### src/rtl/arm_pkg.sv
// Shared flag-layout definitions for the status register block and its neighbours.
// Flags are held as {N,Z,C,V}, with N in the most significant bit.
package arm_pkg;

    localparam int FLAG_N = 3;
    localparam int FLAG_Z = 2;
    localparam int FLAG_C = 1;
    localparam int FLAG_V = 0;

    localparam logic [3:0] COND_AL = 4'd14;

    typedef logic [3:0] flags_t;

endpackage

### src/rtl/status_register_unit_if.sv
// Signal bundle between the pipeline and the status register unit.
// The master modport drives the pipeline side; the slave modport is the unit itself.
interface status_register_unit_if;
    import arm_pkg::*;

    logic   ex_valid;
    logic   ex_s_bit;
    flags_t ex_flags;
    logic   id_issue;
    logic   id_sets_flags;
    logic   id_cond_used;
    logic   freeze;
    logic   flush;
    logic   exc_entry;
    logic   exc_return;
    flags_t sr;
    flags_t spsr;
    logic   flag_hazard;

    modport master (
        output ex_valid, ex_s_bit, ex_flags, id_issue, id_sets_flags, id_cond_used,
        output freeze, flush, exc_entry, exc_return,
        input  sr, spsr, flag_hazard
    );

    modport slave (
        input  ex_valid, ex_s_bit, ex_flags, id_issue, id_sets_flags, id_cond_used,
        input  freeze, flush, exc_entry, exc_return,
        output sr, spsr, flag_hazard
    );

endinterface

### src/rtl/status_register_unit_flag_pending_tracker.sv
// Shift register of in-flight flag setters between ID and EX.
// Bit k set means a setter is k+1 stages past ID; the top bit is the EX stage.
module flag_pending_tracker #(
    parameter int DEPTH = 2
) (
    input  logic             clk,
    input  logic             rst_n,
    input  logic             freeze,
    input  logic             clear,
    input  logic             shift_in,
    output logic [DEPTH-1:0] pend
);

    logic [DEPTH-1:0] pend_reg;
    logic [DEPTH-1:0] pend_next;

    generate
        for (genvar gi = 0; gi < DEPTH; gi++) begin : g_stage
            if (gi == 0) begin : g_head
                assign pend_next[gi] = shift_in;
            end else begin : g_tail
                assign pend_next[gi] = pend_reg[gi-1];
            end
        end
    endgenerate

    // A clear (flush or exception entry) wins over freeze.
    always_ff @(posedge clk or negedge rst_n) begin
        if (!rst_n) begin
            pend_reg <= '0;
        end else if (clear) begin
            pend_reg <= '0;
        end else if (!freeze) begin
            pend_reg <= pend_next;
        end
    end

    assign pend = pend_reg;

endmodule

### src/rtl/status_register_unit.sv
// Architectural NZCV flags with SPSR shadow and flag-hazard detection for decode.
// Optional FLAG_FWD_EN: bypass EX flags straight to sr and stop stalling on the EX-stage writer.
module status_register_unit
    import arm_pkg::*;
#(
    parameter int PIPE_DEPTH = 2
) (
    input  logic                  clk,
    input  logic                  rst_n,
    status_register_unit_if.slave bus
);

    logic   wr;
    logic   ret_eff;
    flags_t sr_reg;
    flags_t sr_next;
    flags_t spsr_reg;
    flags_t spsr_next;
    logic   shift_in;
    logic   hazard;
    logic [PIPE_DEPTH-1:0] pend;

`ifdef FLAG_FWD_EN
    // The EX-stage writer is covered by the bypass, so only younger setters stall.
    localparam logic [PIPE_DEPTH-1:0] HAZARD_MASK = {1'b0, {(PIPE_DEPTH-1){1'b1}}};
`else
    localparam logic [PIPE_DEPTH-1:0] HAZARD_MASK = {PIPE_DEPTH{1'b1}};
`endif

    assign wr      = bus.ex_valid & bus.ex_s_bit & ~bus.freeze;
    // Entry and return in the same cycle: the entry wins and the return is dropped.
    assign ret_eff = bus.exc_return & ~bus.exc_entry;

    always_comb begin
        sr_next = sr_reg;
        if (ret_eff) begin
            sr_next = spsr_reg;
        end else if (wr) begin
            sr_next = bus.ex_flags;
        end
    end

    always_comb begin
        spsr_next = spsr_reg;
        if (bus.exc_entry) begin
            spsr_next = wr ? bus.ex_flags : sr_reg;
        end
    end

    always_ff @(posedge clk or negedge rst_n) begin
        if (!rst_n) begin
            sr_reg   <= '0;
            spsr_reg <= '0;
        end else begin
            sr_reg   <= sr_next;
            spsr_reg <= spsr_next;
        end
    end

    assign hazard   = bus.id_cond_used & (|(pend & HAZARD_MASK));
    assign shift_in = bus.id_issue & bus.id_sets_flags & ~hazard;

    flag_pending_tracker #(
        .DEPTH (PIPE_DEPTH)
    ) u_tracker (
        .clk      (clk),
        .rst_n    (rst_n),
        .freeze   (bus.freeze),
        .clear    (bus.flush | bus.exc_entry),
        .shift_in (shift_in),
        .pend     (pend)
    );

`ifdef FLAG_FWD_EN
    assign bus.sr = (wr & ~ret_eff) ? bus.ex_flags : sr_reg;
`else
    assign bus.sr = sr_reg;
`endif
    assign bus.spsr        = spsr_reg;
    assign bus.flag_hazard = hazard;

endmodule

### src/flat_wrapper.sv
// flat-port wrapper written by rule: the top's interface ports become plain ports
module status_register_unit_flat import arm_pkg::*;
#(
    parameter int PIPE_DEPTH = 2
)
  (clk, rst_n, bus_ex_valid, bus_ex_s_bit, bus_ex_flags, bus_id_issue, bus_id_sets_flags, bus_id_cond_used, bus_freeze, bus_flush, bus_exc_entry, bus_exc_return, bus_sr, bus_spsr, bus_flag_hazard);
  status_register_unit_if bus_i ();
  input  logic clk;
  input  logic rst_n;
  input wire logic [$bits(bus_i.ex_valid)-1:0] bus_ex_valid;
  input wire logic [$bits(bus_i.ex_s_bit)-1:0] bus_ex_s_bit;
  input wire logic [$bits(bus_i.ex_flags)-1:0] bus_ex_flags;
  input wire logic [$bits(bus_i.id_issue)-1:0] bus_id_issue;
  input wire logic [$bits(bus_i.id_sets_flags)-1:0] bus_id_sets_flags;
  input wire logic [$bits(bus_i.id_cond_used)-1:0] bus_id_cond_used;
  input wire logic [$bits(bus_i.freeze)-1:0] bus_freeze;
  input wire logic [$bits(bus_i.flush)-1:0] bus_flush;
  input wire logic [$bits(bus_i.exc_entry)-1:0] bus_exc_entry;
  input wire logic [$bits(bus_i.exc_return)-1:0] bus_exc_return;
  output wire logic [$bits(bus_i.sr)-1:0] bus_sr;
  output wire logic [$bits(bus_i.spsr)-1:0] bus_spsr;
  output wire logic [$bits(bus_i.flag_hazard)-1:0] bus_flag_hazard;
  assign bus_i.ex_valid = bus_ex_valid;
  assign bus_i.ex_s_bit = bus_ex_s_bit;
  assign bus_i.ex_flags = bus_ex_flags;
  assign bus_i.id_issue = bus_id_issue;
  assign bus_i.id_sets_flags = bus_id_sets_flags;
  assign bus_i.id_cond_used = bus_id_cond_used;
  assign bus_i.freeze = bus_freeze;
  assign bus_i.flush = bus_flush;
  assign bus_i.exc_entry = bus_exc_entry;
  assign bus_i.exc_return = bus_exc_return;
  assign bus_sr = bus_i.sr;
  assign bus_spsr = bus_i.spsr;
  assign bus_flag_hazard = bus_i.flag_hazard;
  status_register_unit #(.PIPE_DEPTH(PIPE_DEPTH)) u_core (.clk(clk), .rst_n(rst_n), .bus(bus_i));
endmodule
### config.mk
export PLATFORM = ihp-sg13g2
export DESIGN_NAME = status_register_unit_flat
export DESIGN_NICKNAME = d
export VERILOG_FILES = /design/src/rtl/arm_pkg.sv /design/src/rtl/status_register_unit_if.sv /design/src/rtl/status_register_unit_flag_pending_tracker.sv /design/src/rtl/status_register_unit.sv /design/src/flat_wrapper.sv
export SDC_FILE = /design/constraint.sdc
export NUM_CORES = 1
export LEC_CHECK = 0
export BUFFER_PORTS_ARGS = -buffer_cell sg13g2_buf_2
export CORE_AREA = 20 20 83 86
export DETAILED_ROUTE_END_ITERATION = 16
export DIE_AREA = 0 0 103 106
export SYNTH_ARGS = -nofsm -noshare
export SYNTH_HDL_FRONTEND = slang
export SYNTH_HIERARCHICAL = 1
export SYNTH_SLANG_ARGS = --single-unit
### constraint.sdc
create_clock -name clk -period 1.7 [get_ports clk]
set_clock_uncertainty 0.2 [all_clocks]
set_input_delay 0.425 -clock clk [delete_from_list [all_inputs] [get_ports clk]]
set_output_delay 0.425 -clock clk [all_outputs]
set_load 0.03 [all_outputs]
### ihp-sg13g2_excerpts/config.mk
# From ihp-sg13g2/config.mk (excerpt)
# The design's config.mk overrides what is set with ?=.
export DONT_USE_CELLS += \
sg13g2_lgcp_1 \
sg13g2_sighold \
sg13g2_slgcp_1 \
sg13g2_dfrbp_2
export IO_PLACER_V ?= Metal2
export IO_PLACER_H ?= Metal3
export MIN_ROUTING_LAYER    ?= Metal2
export MAX_ROUTING_LAYER    ?= Metal5
### ihp-sg13g2_excerpts/tech.lef
# From ihp-sg13g2/lef/sg13g2_tech.lef (excerpt)
LAYER Metal2
  TYPE ROUTING ;
  DIRECTION VERTICAL ;
  PITCH 0.48 ;
  WIDTH 0.20 ;
END Metal2
LAYER Metal3
  TYPE ROUTING ;
  DIRECTION HORIZONTAL ;
  PITCH 0.42 ;
  WIDTH 0.20 ;
END Metal3
LAYER Metal4
  TYPE ROUTING ;
  DIRECTION VERTICAL ;
  PITCH 0.48 ;
  WIDTH 0.20 ;
END Metal4
LAYER Metal5
  TYPE ROUTING ;
  DIRECTION HORIZONTAL ;
  PITCH 0.42 ;
  WIDTH 0.20 ;
END Metal5
# From ihp-sg13g2/lef/sg13g2_stdcell.lef (excerpt)
SITE CoreSite
  CLASS CORE ;
  SIZE 0.48 BY 3.78 ;
END CoreSite
### ihp-sg13g2_excerpts/setRC.tcl
# From ihp-sg13g2/setRC.tcl (excerpt)
# Resistance in kohm and capacitance in pF, per um of wire. Final timing uses extracted values instead.
set_layer_rc -layer Metal2 -resistance 2.53519E-03 -capacitance 1.69121E-04
set_layer_rc -layer Metal3 -resistance 1.54329E-03 -capacitance 1.82832E-04
set_layer_rc -layer Metal4 -resistance 6.31424E-04 -capacitance 1.66454E-04
set_layer_rc -layer Metal5 -resistance 6.84051E-04 -capacitance 8.57431E-05
set_wire_rc -signal -resistance 2.07259E-03 -capacitance 1.73072E-04
set_wire_rc -clock -resistance 2.48603E-03 -capacitance 1.44812E-04
### ihp-sg13g2_excerpts/cells.lib
/* An excerpt, not the whole library; the values are those that the flow read. Cells: for some kinds
   of gate, the type with the most total area after synthesis of run 1. It also covers part of the
   worst setup path after layout of run 1. Delay tables are given for some arcs of that path, cut to
   the rows and columns near its slews and loads. Where several tables fit an arc's edges, the
   slowest sets its delay; tables that set no delay on this path are left out. The other tables are
   samples, cut to their first index points. Other cells, attributes and tables are omitted. */
/* ihp-sg13g2/lib/sg13g2_stdcell_typ_1p20V_25C.lib */
library (sg13g2_stdcell_typ_1p20V_25C) {
  delay_model : table_lookup;
  capacitive_load_unit (1,pf);
  leakage_power_unit : "1pW";
  time_unit : "1ns";
  voltage_unit : "1V";
  input_threshold_pct_fall : 50;
  input_threshold_pct_rise : 50;
  nom_temperature : 25;
  nom_voltage : 1.2;
  output_threshold_pct_fall : 50;
  output_threshold_pct_rise : 50;
  slew_lower_threshold_pct_fall : 20;
  slew_lower_threshold_pct_rise : 20;
  slew_upper_threshold_pct_fall : 80;
  slew_upper_threshold_pct_rise : 80;
  operating_conditions (sg13g2_stdcell_typ_1p20V_25C) {
    process : 1;
    temperature : 25;
    voltage : 1.2;
  }
  lu_table_template (TIMING_DELAY_7x7ds1) {
    variable_1 : input_net_transition;
    variable_2 : total_output_net_capacitance;
  }
  power_lut_template (passive_POWER_7x1ds1) {
    variable_1 : input_transition_time;
  }
  cell (sg13g2_a21oi_1) {
    area : 9.072;
    cell_leakage_power : 114.477;
    pin (Y) {
      direction : "output";
      function : "!((A1*A2)+B1)";
    }
    pin (A1) {
      direction : "input";
      capacitance : 0.00301392;
    }
    pin (A2) {
      direction : "input";
      capacitance : 0.00304949;
    }
    pin (B1) {
      direction : "input";
      capacitance : 0.00287829;
    }
  }
  cell (sg13g2_and3_1) {
    area : 12.7008;
    cell_leakage_power : 146.662;
    pin (X) {
      direction : "output";
      function : "(A*B*C)";
    }
    pin (A) {
      direction : "input";
      capacitance : 0.00253572;
    }
    pin (B) {
      direction : "input";
      capacitance : 0.00251441;
    }
    pin (C) {
      direction : "input";
      capacitance : 0.00252248;
    }
  }
  cell (sg13g2_buf_2) {
    area : 9.072;
    pin (X) {
      direction : "output";
      function : "A";
      timing () {
        related_pin : "A";
        timing_sense : positive_unate;
        timing_type : combinational;
        cell_fall (TIMING_DELAY_7x7ds1) {
          index_1 ("0.0186, 0.0966");
          index_2 ("0.001, 0.0468");
          values ( \
            "0.0610477, 0.122568", \
            "0.0973287, 0.160149" \
          );
        }
      }
    }
    pin (A) {
      direction : "input";
      capacitance : 0.00261926;
    }
  }
  cell (sg13g2_dfrbpq_1) {
    area : 48.9888;
    cell_leakage_power : 510.516;
    pin (Q) {
      direction : "output";
      function : "IQ";
    }
    pin (CLK) {
      direction : "input";
      capacitance : 0.00276968;
      internal_power () {
        rise_power (passive_POWER_7x1ds1) {
          index_1 ("0.0186, 0.0966, 0.174");
          values ( \
            "0.0110468, 0.0106605, 0.0106869" \
          );
        }
      }
    }
    pin (D) {
      direction : "input";
      capacitance : 0.00141962;
    }
    pin (RESET_B) {
      direction : "input";
      capacitance : 0.00508666;
    }
    ff (IQ,IQN) {
      clear : "RESET_B'";
      clocked_on : "CLK";
      next_state : "D";
    }
  }
  cell (sg13g2_inv_1) {
    area : 5.4432;
    pin (Y) {
      direction : "output";
      function : "!(A)";
      timing () {
        related_pin : "A";
        timing_sense : negative_unate;
        timing_type : combinational;
        cell_fall (TIMING_DELAY_7x7ds1) {
          index_1 ("0.0966, 0.174, 0.3294");
          index_2 ("0.001, 0.0234");
          values ( \
            "0.0396842, 0.11785", \
            "0.0504068, 0.151895", \
            "0.0639681, 0.20284" \
          );
        }
      }
    }
    pin (A) {
      direction : "input";
      capacitance : 0.00286745;
    }
  }
  cell (sg13g2_mux2_1) {
    area : 18.144;
    cell_leakage_power : 246.339;
    pin (X) {
      direction : "output";
      function : "(!S*A0)+(S*A1)";
    }
    pin (A0) {
      direction : "input";
      capacitance : 0.00278055;
    }
    pin (A1) {
      direction : "input";
      capacitance : 0.00288461;
    }
    pin (S) {
      direction : "input";
      capacitance : 0.00505031;
    }
  }
  cell (sg13g2_nand2b_1) {
    area : 9.072;
    cell_leakage_power : 128.618;
    pin (Y) {
      direction : "output";
      function : "!(!A_N*B)";
    }
    pin (A_N) {
      direction : "input";
      capacitance : 0.00224218;
    }
    pin (B) {
      direction : "input";
      capacitance : 0.00302537;
    }
  }
  cell (sg13g2_o21ai_1) {
    area : 9.072;
    pin (Y) {
      direction : "output";
      function : "!((A1+A2)*B1)";
      timing () {
        related_pin : "B1";
        timing_sense : negative_unate;
        timing_type : combinational;
        when : "(!A1 * A2)";
        cell_rise (TIMING_DELAY_7x7ds1) {
          index_1 ("0.0186, 0.0966, 0.174");
          index_2 ("0.001, 0.0234");
          values ( \
            "0.0262113, 0.103863", \
            "0.049992, 0.147256", \
            "0.0625123, 0.18345" \
          );
        }
      }
    }
    pin (A1) {
      direction : "input";
      capacitance : 0.00337155;
    }
    pin (A2) {
      direction : "input";
      capacitance : 0.0033406;
    }
    pin (B1) {
      direction : "input";
      capacitance : 0.00320963;
    }
  }
}
# == Cells and area after synthesis of run 1, for the excerpt's cell types ==
# synth_cells_by_type
cell,n,area_um2
dfrbpq_1,10,489.9
mux2_1,12,217.7
nand2b_1,3,27.2
a21oi_1,2,18.1
and3_1,1,12.7
o21ai_1,1,9.1
inv_1,1,5.4
types not in the excerpt (3),4,36.3
all cells,34,816.5

# == Cell delays on the worst setup path of the routed design of run 1 ==
# Extracted parasitics: loads include the wires, and delays are computed at the effective capacitance, not at the whole load.
# layout_path_start
path_type,input -> output
port_arrival_ns,0.4250
# layout_arcs
cell,pins,edge_in_out,wire_delay_in_ns,input_transition_ns,fanout,load_pF,cell_delay_ns,t_out_ns
buf_2,A to X,fall to fall,0.0000,0.0001,1,0.0045,0.0571,0.4821
o21ai_1,B1 to Y,fall to rise,0.0000,0.0199,2,0.0069,0.0471,0.5293
inv_1,A to Y,rise to fall,0.0000,0.1023,1,0.0030,0.0478,0.5771
buf_2,A to X,fall to fall,0.0000,0.0312,1,0.0341,0.1112,0.6883
# layout_capture
arrival_ns,0.6888
required_time_ns,1.0750
path_slack_ns,0.3862

==> run_results.csv, run 1 <==
group,metric,value,unit
run_status,run_status,"finished clean",
pwr,p_switching,0.207,mW
finish,register_area,490,um^2
finish,final_util,28.1,%
place,gpl.final_weighted_congestion,0.513,
finish,multiInputGateArea,321,um^2
timing,worst_pin_slew,0.226,ns
floorplan,total_die_area,10900,um^2
drt,routed_length_on_metal4,0,um
critical_path,cpPeakStageDelay,0.11,ns
synth,main_area_contributors_after_synthesis,"sg13g2_dfrbpq_1 60%, sg13g2_mux2_1 27%, sg13g2_nand2b_1 3.3%, sg13g2_a21oi_1 2.2%, sg13g2_nand2_1 1.8%",
critical_path,required,1.07,ns
cts,clock_path_buffers,2,
timing,setup_violations,0,
place,dp.cells,58,
cts,ctsRootBufferMaster,"sg13g2_buf_2",
drt,metal2Wirelength,856,um
drt,via_per_inst,5.16,
finish,area.growth.synth_to_final,29.8,%
critical_path,worst_setup_path_end_kind,"output port",
synth,synth_area_per_cell,24.0,um^2
finish,final_cell_count_no_fill,61,
synth,yosysMostFrequentCell,"sg13g2_mux2_1",
synth,netlist-cell-type-count,10,
place,dp_hpwl,1.48,mm
critical_path,crit_chain,"buf_2 -> o21ai_1 -> inv_1 -> buf_2",
timing,rsz0062_at_grt,"false",
drt,drt_iter0_drc,11,
drt,count_of_tritonroute_iterations_in_the_first_routing_pass,2,
floorplan,die_width,103,um
pwr,internal_power,0.579,mW
hold_path,worstHoldPathType,"reg2reg",
synth,syn_inst,34,
synth,synthesis_stage_register_bit_count,10,
critical_path,worst-path-max-fanout,2,
pwr,power_density,742,nW/um^2
synth,syn-num-nets,49,
timing,min_period_over_period,77.3,%
cts,cts.hold.buffers_added,0,
global_routing,grt_overflow,0,
finish,final_layout_fill_cell_count,261,
place,preCtsSetupSlack,0.328,ns
finish,nets,78,
floorplan,taps,0,
drt,drc,0,
global_routing,via_count_of_the_first_global_routing_pass,365,
global_routing,grt_start_max_net_pins,9,
timing,slew_violations,0,
global_routing,grt_first_pass_wirelength,2.61,mm
drt,wire_per_inst,28.4,um
floorplan,placement_rows,16,
pwr,power.switching_fraction,26.3,%
critical_path,start_kind,"input pin",
cts,cts_sinks,10,
floorplan,io_pins,24,
timing,holdWs,0.106,ns
pwr,max-vdd-ir-drop,4.21,mV
flow_run,reported_max_cap_violation_count,0,
cts,h-tree-depth,1,
drt,route.vias.total,315,
cts,clock_latency,0.15,ns
drt,metal3_wirelength,876,um
pwr,power.share.sequential,59.0,%
timing,tns,0,ns
pwr,total_leakage_power,174,nW
cts,cts_tree,"built",
global_routing,grt.total_usage,2.47,%
floorplan,coreArea,3770,um^2
finish,drive_gt1_share,42.6,%
synth,synthTopCellsByCount,"12 x sg13g2_mux2_1, 10 x sg13g2_dfrbpq_1, 3 x sg13g2_nand2b_1",
synth,ys_warn_count,5,
place,buffer_ports.inserted,23,
timing,max_freq,0.761,GHz
drt,finalWirelength,1.73,mm
cts,cts-resized-gates,0,
global_routing,antenna_violations_before_repair,0,
critical_path,criticalPathCategory,"in2out",
finish,antenna_cells,0,
pwr,power.combinational.fraction,30.9,%
timing,final_hold_viol_count,0,
floorplan,die_height,106,um
cts,path_clk_slew,0.05,ns
synth,synth_top_flop_cell,"sg13g2_dfrbpq_1",
drt,final_antenna_violating_net_count,0,
critical_path,cp.arrival,0.69,ns
synth,synth.yosys.seq_area_share,60.0,%
synth,netlist.top_cell.by_area,"sg13g2_dfrbpq_1",
critical_path,highest_delay_cell_along_the_critical_path,"sg13g2_buf_2",
floorplan,floorplan.initialDensity,21.6,%
critical_path,critical-path-top-cell-by-count,"sg13g2_buf_2",
timing,drv_fanout,0,
cts,cts_made_buffers,3,
timing,final.min_clock_period,1.31,ns
cts,postCtsSetupRepairBufs,0,
timing,worst_slack,0.386,ns
synth,netlist.area_leader.share,60.0,%
pwr,clock_power_share,10.1,%
synth,synth.cell_area,816,um^2
timing,timing.max_slew.rel_slack,91.0,%
==> layer usage <==
layer	vias up	global-route usage, %	part of all wire, %
Metal2	133	5.38	49
Metal1	182	-	-
Metal4	0	0	0
Metal5	-	0	0
Metal3	0	4.58	51
==> final timing paths <==
kind / from / depth (start not counted) / slack (ns) / end
worst min-delay path: u_core/u_tracker/pend[1] / 2 / 0.11 / u_core/u_tracker/pend[1]
worst max-delay path: bus_id_cond_used / 4 / 0.39 / bus_flag_hazard
worst min register to register: u_core/u_tracker/pend[1] / 2 / 0.11 / u_core/u_tracker/pend[1]
max in group asynchronous: rst_n / 2 / 0.78 / u_core/u_tracker/pend[1]
worst max register to register: u_core/u_tracker/pend[0] / 4 / 0.78 / u_core/u_tracker/pend[0]
min in group asynchronous: rst_n / 1 / 0.24 / u_core/bus.sr[0]
==> cell usage in the layout (no fill, tap or decap) <==
cell              n
sg13g2_inv_1      1
sg13g2_o21ai_1    1
sg13g2_nand3b_1   1
sg13g2_and3_1     1
sg13g2_buf_1      1
sg13g2_or2_1      1
sg13g2_nand2_1    2
sg13g2_mux2_1    12
sg13g2_nand2b_1   3
sg13g2_buf_2     26
sg13g2_dfrbpq_1  10
sg13g2_a21oi_1    2
==> stage by stage <==
stage / power [mW] / area [um^2]
floorplan: 0.618 / 816
global placement: 0.719 / 1030
detailed placement: 0.721 / 1030
CTS: 0.798 / 1060
global route: 0.827 / 1060
finish: 0.786 / 1060
==> worst max-delay path, delay by kind of cell <==
kind / cells / cell delay, ns
buffers and inverters: 3 / 0.22
AO/OA/AOI/OAI: 1 / 0.05
==> power by group through the flow <==
stage	clock network [mW]	logic, mW	registers [mW]
global route	0.0907	0.264	0.473
CTS	0.0818	0.250	0.466
finish	0.0791	0.243	0.464
detailed placement	0	0.250	0.470
floorplan	0	0.0755	0.543
global placement	0	0.250	0.469
==> cells by family (layout without fill, tap and decap cells) <==
group | Yosys count | count (layout) | synth area share (%)
DFF | 10 | 10 | 60.0
and+or+nand+nor | 8 | 8 | 9.33
AOI/OAI and AO/OA | 3 | 3 | 3.33
muxes | 12 | 12 | 26.7
buffers and inverters | 1 | 28 | 0.667
==> layout make-up <==
class	count	share of cell area [%]
clock buffers	3	2.57
inverters	1	0.514
multi-input cells	23	30.3
flip-flops and latches	10	46.2
repair buffers	24	20.4
(Power assumes the default switching activity.)
==> inputs of run 2 (changes only) <==
==> constraint.sdc (replaced) <==
create_clock -name clk -period 1.24 [get_ports clk]
set_clock_uncertainty 0.2 [all_clocks]
set_input_delay 0.31 -clock clk [delete_from_list [all_inputs] [get_ports clk]]
set_output_delay 0.31 -clock clk [all_outputs]
set_load 0.03 [all_outputs]
==> run 2 against run 1 <==
Clock power grew 38%. Largest power group unchanged. First-iteration DRC count grew 82%. Worst hold slack lost 0.0031 ns. Critical path depth shrank 1. Clock-buffer cell count is the same. Combinational power grew 39%. Sequential cell count is the same. Sequential share of layout area shrank 0.31 points. Wire length grew 4.6%. Largest cell class unchanged. Register-to-register slack lost 0.46 ns.
==> run_results.csv, run 2 (same netlist as run 1, synthesis figures left out) <==
group,metric,value,unit
run_status,run_status,"finished clean",
cts,cts.hold.buffers_added,0,
hold_path,worstHoldPathType,"reg2reg",
finish,nets,79,
critical_path,cp.arrival,0.62,ns
pwr,power_density,1010,nW/um^2
finish,final_cell_mix,"26 x sg13g2_buf_2, 12 x sg13g2_mux2_1, 10 x sg13g2_dfrbpq_1",
global_routing,grtUsagemetal2,5.84,%
pwr,clock_power_share,10.1,%
cts,clock_latency,0.16,ns
cts,cts_made_buffers,3,
place,gpl.final_weighted_congestion,0.514,
timing,worst_pin_slew,0.260,ns
timing,rsz0062_at_grt,"false",
place,dp.cells,59,
floorplan,die_height,106,um
pwr,power.switching_fraction,26.5,%
floorplan,taps,0,
drt,wire_per_inst,29.2,um
drt,finalWirelength,1.81,mm
cts,cts-resized-gates,0,
pwr,p_switching,0.287,mW
cts,postCtsSetupRepairBufs,0,
floorplan,placement_rows,16,
drt,count_of_tritonroute_iterations_in_the_first_routing_pass,2,
critical_path,worst_setup_path_end_kind,"output port",
floorplan,total_die_area,10900,um^2
floorplan,io_pins,24,
timing,drv_fanout,0,
finish,drive_gt1_share,41.9,%
cts,clock_path_buffers,2,
pwr,total_leakage_power,173,nW
critical_path,criticalPathCategory,"reg2out",
place,placement.cell_area,1040,um^2
floorplan,die_width,103,um
finish,antenna_cells,0,
flow_run,reported_max_cap_violation_count,0,
place,dp_hpwl,1.57,mm
global_routing,grt.total_usage,2.54,%
timing,setup_violations,0,
drt,via_per_inst,5.24,
timing,max_freq,0.881,GHz
global_routing,grt_start_max_net_pins,8,
global_routing,grt_overflow,0,
finish,stdcell_area,1070,um^2
cts,h-tree-depth,1,
global_routing,grt_first_pass_wirelength,2.69,mm
drt,final_antenna_violating_net_count,0,
drt,drt_iter0_drc,20,
global_routing,globalRoute.busiestLayer,"Metal2",
timing,final.min_clock_period,1.13,ns
pwr,total_power,1.08,mW
finish,area.growth.synth_to_final,30.7,%
drt,drc,0,
floorplan,coreArea,3770,um^2
pwr,power.combinational.fraction,31.2,%
global_routing,grtUsagemetal4,0,%
cts,cts_sinks,10,
global_routing,via_count_of_the_first_global_routing_pass,383,
place,buffer_ports.inserted,23,
floorplan,floorplan.initialDensity,21.6,%
critical_path,start_kind,"flop",
timing,min_period_over_period,91.5,%
pwr,max-vdd-ir-drop,4.26,mV
cts,ctsRootBufferMaster,"sg13g2_buf_2",
drt,route.vias.total,325,
pwr,internal_power,0.795,mW
finish,final_util,28.3,%
cts,path_clk_slew,0.05,ns
global_routing,antenna_violations_before_repair,0,
finish,layout_commonest_cell,"sg13g2_buf_2",
timing,final_hold_viol_count,0,
finish,final_cell_count_no_fill,62,
critical_path,required,0.73,ns
global_routing,metal3_track_demand_over_resource,4.51,%
critical_path,worst-path-max-fanout,3,
pwr,power.share.sequential,58.7,%
cts,cts_tree,"built",
timing,holdWs,0.103,ns
timing,slew_violations,0,
timing,timing.max_slew.rel_slack,89.6,%
run 2: changes by cell type in the layout (fill, tap and decap cells not counted):
cell          previous run  this run
sg13g2_buf_1             1         2
run 2: area by class of cell:
type,instances,area (um^2)
Multi-Input combinational cell,23,321
Sequential cell,10,490
Clock buffer,3,27.2
Fill cell,265,2710
Timing Repair Buffer,25,223
Inverter,1,5.44
run 2: per-stage QoR:
step | TNS, ns | setup slack (ns)
final | 0 | 0.105
after global routing | 0 | 0.0194
after CTS | 0 | 0.0925
after detailed placement | -0.296 | -0.0428
after global placement | -0.0623 | -0.0180
after floorplan | 0 | 0.135
run 2: metal layers:
layer | wire length, um | vias to the layer above
Metal1 | - | 184
Metal5 | 0 | -
Metal4 | 0 | 0
Metal3 | 904 | 0
Metal2 | 907 | 141
run 2: worst paths after layout:
check / endpoint / start / cells after the start / slack (ns)
max: bus_flag_hazard / u_core/u_tracker/pend[0] / 3 / 0.11
min: u_core/u_tracker/pend[1] / u_core/u_tracker/pend[1] / 2 / 0.10
max reg2reg: u_core/u_tracker/pend[0] / u_core/u_tracker/pend[0] / 4 / 0.32
min reg2reg: u_core/u_tracker/pend[1] / u_core/u_tracker/pend[1] / 2 / 0.10
max in group asynchronous: u_core/bus.sr[1] / rst_n / 2 / 0.44
min in group asynchronous: u_core/bus.spsr[2] / rst_n / 1 / 0.15
run 2: critical path: stages (launching register included):
cell             delay [ns]
sg13g2_dfrbpq_1        0.19
sg13g2_o21ai_1         0.12
sg13g2_inv_1           0.05
sg13g2_buf_2           0.11
run 2: power groups by stage:
stage               clock network (mW)  registers [mW]  logic (mW)
floorplan                            0           0.744       0.104
CTS                              0.113           0.639       0.347
detailed placement                   0           0.646       0.344
finish                           0.109           0.635       0.337
global route                     0.127           0.648       0.365
global placement                     0           0.644       0.341
==> inputs of run 3 (changes only) <==
--- a/config.mk
+++ b/config.mk
@@ -11,5 +11,4 @@
 export DIE_AREA = 0 0 103 106
 export SYNTH_ARGS = -nofsm -noshare
 export SYNTH_HDL_FRONTEND = slang
-export SYNTH_HIERARCHICAL = 1
 export SYNTH_SLANG_ARGS = --single-unit
==> run 3 against run 2 <==
Cell area decreased by 0.68%. Sequential cell count stayed put. Clock-buffer cell count did not move. Utilization shrank 0.19 points. Final cell count unchanged. Global-route usage down 0.13 points. Via count rose by 0.31%. Combinational power barely moved. Sequential power about the same.
==> run_results.csv, run 3 <==
group,metric,value,unit
run_status,run_status,"finished clean",
critical_path,criticalPathCategory,"reg2out",
drt,metal3_wirelength,888,um
critical_path,worst-path-max-fanout,3,
cts,clock_path_buffers,2,
synth,synth.yosys.seq_area_share,60.5,%
synth,syn_inst,34,
cts,postCtsSetupRepairBufs,0,
global_routing,grt_overflow,0,
critical_path,worst_setup_path_end_kind,"output port",
floorplan,total_die_area,10900,um^2
critical_path,reg2reg_to,"u_core.u_tracker.pend[0]",
global_routing,grt_start_max_net_pins,7,
global_routing,antenna_violations_before_repair,0,
place,dp_hpwl,1.54,mm
finish,final_cell_count_no_fill,62,
floorplan,taps,0,
drt,final_antenna_violating_net_count,0,
timing,max_freq,0.874,GHz
pwr,clock_power_share,10.0,%
timing,timing.max_slew.rel_slack,93.1,%
floorplan,coreArea,3770,um^2
critical_path,required,0.73,ns
floorplan,placement_rows,16,
synth,netlist-cell-type-count,10,
pwr,power_density,1020,nW/um^2
pwr,power.combinational.fraction,31.2,%
place,preCtsSetupSlack,-0.0115,ns
drt,count_of_tritonroute_iterations_in_the_first_routing_pass,2,
pwr,internal_power,0.793,mW
timing,final.min_clock_period,1.14,ns
finish,nets,79,
timing,rsz0062_at_grt,"false",
finish,area.growth.synth_to_final,30.9,%
floorplan,die_width,103,um
cts,h-tree-depth,1,
drt,via_per_inst,5.26,
finish,antenna_cells,0,
timing,min_period_over_period,92.2,%
timing,slew_violations,0,
drt,metal2Wirelength,892,um
finish,register_area,490,um^2
synth,synthTopCellsByCount,"12 x sg13g2_mux2_1, 10 x sg13g2_dfrbpq_1, 3 x sg13g2_nand2_1",
synth,synth_top_flop_cell,"sg13g2_dfrbpq_1",
timing,worst_pin_slew,0.173,ns
timing,setup_violations,0,
finish,final_cell_mix,"26 x sg13g2_buf_2, 12 x sg13g2_mux2_1, 10 x sg13g2_dfrbpq_1",
cts,cts-resized-gates,0,
pwr,power.share.sequential,58.8,%
finish,multiInputGateArea,308,um^2
timing,drv_fanout,0,
global_routing,grt_first_pass_wirelength,2.63,mm
synth,netlist.top_cell.by_area,"sg13g2_dfrbpq_1",
critical_path,cp.arrival,0.63,ns
cts,cts.hold.buffers_added,0,
synth,synthesis_stage_register_bit_count,10,
timing,worst_slack,0.0964,ns
pwr,p_switching,0.286,mW
global_routing,grt.total_usage,2.41,%
critical_path,timing.reg2reg.worst_path_depth,3,
critical_path,start_kind,"flop",
floorplan,floorplan.initialDensity,21.4,%
flow_run,reported_max_cap_violation_count,0,
global_routing,via_count_of_the_first_global_routing_pass,394,
floorplan,io_pins,24,
pwr,power.switching_fraction,26.5,%
timing,tns,0,ns
synth,synth_area_per_cell,23.8,um^2
drt,wire_per_inst,28.7,um
critical_path,timing.rr.start,"u_core.u_tracker.pend[0]",
place,gpl.final_weighted_congestion,0.503,
finish,layout_commonest_cell,"sg13g2_buf_2",
critical_path,setup.worst_path.end,"bus_flag_hazard",
drt,finalWirelength,1.78,mm
pwr,total_leakage_power,174,nW
critical_path,startpoint,"u_core.u_tracker.pend[0]",
floorplan,die_height,106,um
synth,yosysMostFrequentCell,"sg13g2_mux2_1",
synth,synth.cell_area,809,um^2
cts,cts_made_buffers,3,
pwr,total_power,1.08,mW
cts,clock_latency,0.16,ns
timing,final_hold_viol_count,0,
drt,routed_length_on_metal4,0,um
cts,cts_tree,"built",
critical_path,reg2reg_setup_slack,0.39,ns
synth,netlist.area_leader.share,60.5,%
cts,ctsRootBufferMaster,"sg13g2_buf_2",
drt,drc,0,
drt,drt_iter0_drc,5,
drt,route.vias.total,326,
hold_path,worstHoldPathType,"reg2reg",
synth,syn-num-nets,49,
place,dp.cells,59,
cts,cts_sinks,10,
cts,path_clk_slew,0.05,ns
synth,main_area_contributors_after_synthesis,"sg13g2_dfrbpq_1 61%, sg13g2_mux2_1 27%, sg13g2_nand2_1 2.7%, sg13g2_a21oi_1 2.2%, sg13g2_nand3b_1 1.6%",
pwr,max-vdd-ir-drop,1.83,mV
place,buffer_ports.inserted,23,
finish,final_layout_fill_cell_count,259,
finish,drive_gt1_share,41.9,%
synth,ys_warn_count,1,
run 3: cell count changes after synthesis:
cell | previous run | this run
sg13g2_nand2_1 | 2 | 3
sg13g2_nand4_1 | 0 | 1
sg13g2_and3_1 | 1 | 0
sg13g2_inv_1 | 1 | 2
sg13g2_nand2b_1 | 3 | 1
run 3: layout make-up:
type / instances / area share, %
Sequential cell: 10 / 46.2
Multi-Input combinational cell: 22 / 29.1
Timing Repair Buffer: 25 / 21.1
Clock buffer: 3 / 2.57
Inverter: 2 / 1.03
run 3: power by group through the flow:
stage	registers, mW	logic [mW]	clock network [mW]
after floorplan	0.744	0.102	0
after CTS	0.639	0.348	0.113
after global placement	0.639	0.343	0
after global routing	0.645	0.364	0.122
after detailed placement	0.643	0.348	0
final	0.635	0.337	0.108
run 3: worst min-delay path by stage:
stage                                        start                       end  slack, ns  cells past startpoint
after CTS                 u_core.u_tracker.pend[1]  u_core.u_tracker.pend[1]       0.11                      2
after floorplan           u_core.u_tracker.pend[1]  u_core.u_tracker.pend[1]       0.07                      2
after detailed placement  u_core.u_tracker.pend[1]  u_core.u_tracker.pend[1]       0.09                      2
after global routing                  bus_id_issue  u_core.u_tracker.pend[0]       0.11                      3
final                     u_core.u_tracker.pend[1]  u_core.u_tracker.pend[1]       0.10                      2
after global placement    u_core.u_tracker.pend[1]  u_core.u_tracker.pend[1]       0.09                      2
run 3: cell families (layout without fill, tap and decap cells):
kind of cell,count (synthesis),count (layout),share of synthesized area [%]
buf+inv,2,30,1.35
flops,10,10,60.5
simple gates,7,7,7.85
compound gates,3,3,3.36
mux,12,12,26.9
run 3: worst max-delay path: stages, from the launching register on:
cell	delay (ns)
sg13g2_dfrbpq_1	0.19
sg13g2_o21ai_1	0.12
sg13g2_inv_1	0.05
sg13g2_buf_2	0.11
run 3: per-layer routing:
metal / GRT usage [%] / up-vias / part of all wire (%)
Metal1: - / 184 / -
Metal2: 5.56 / 142 / 50
Metal3: 4.25 / 0 / 50
Metal4: 0 / 0 / 0
Metal5: 0 / - / 0
run 3: per-stage QoR:
| step | area [um^2] | utilization [%] | hold WS [ns] |
|---|---|---|---|
| final | 1060 | 28.1 | 0.104 |
| after global routing | 1060 | 28.1 | 0.115 |
| after CTS | 1060 | 28.1 | 0.107 |
| after detailed placement | 1030 | 27.4 | 0.0926 |
| after global placement | 1030 | 27.4 | 0.0869 |
| after floorplan | 809 | - | 0.0686 |
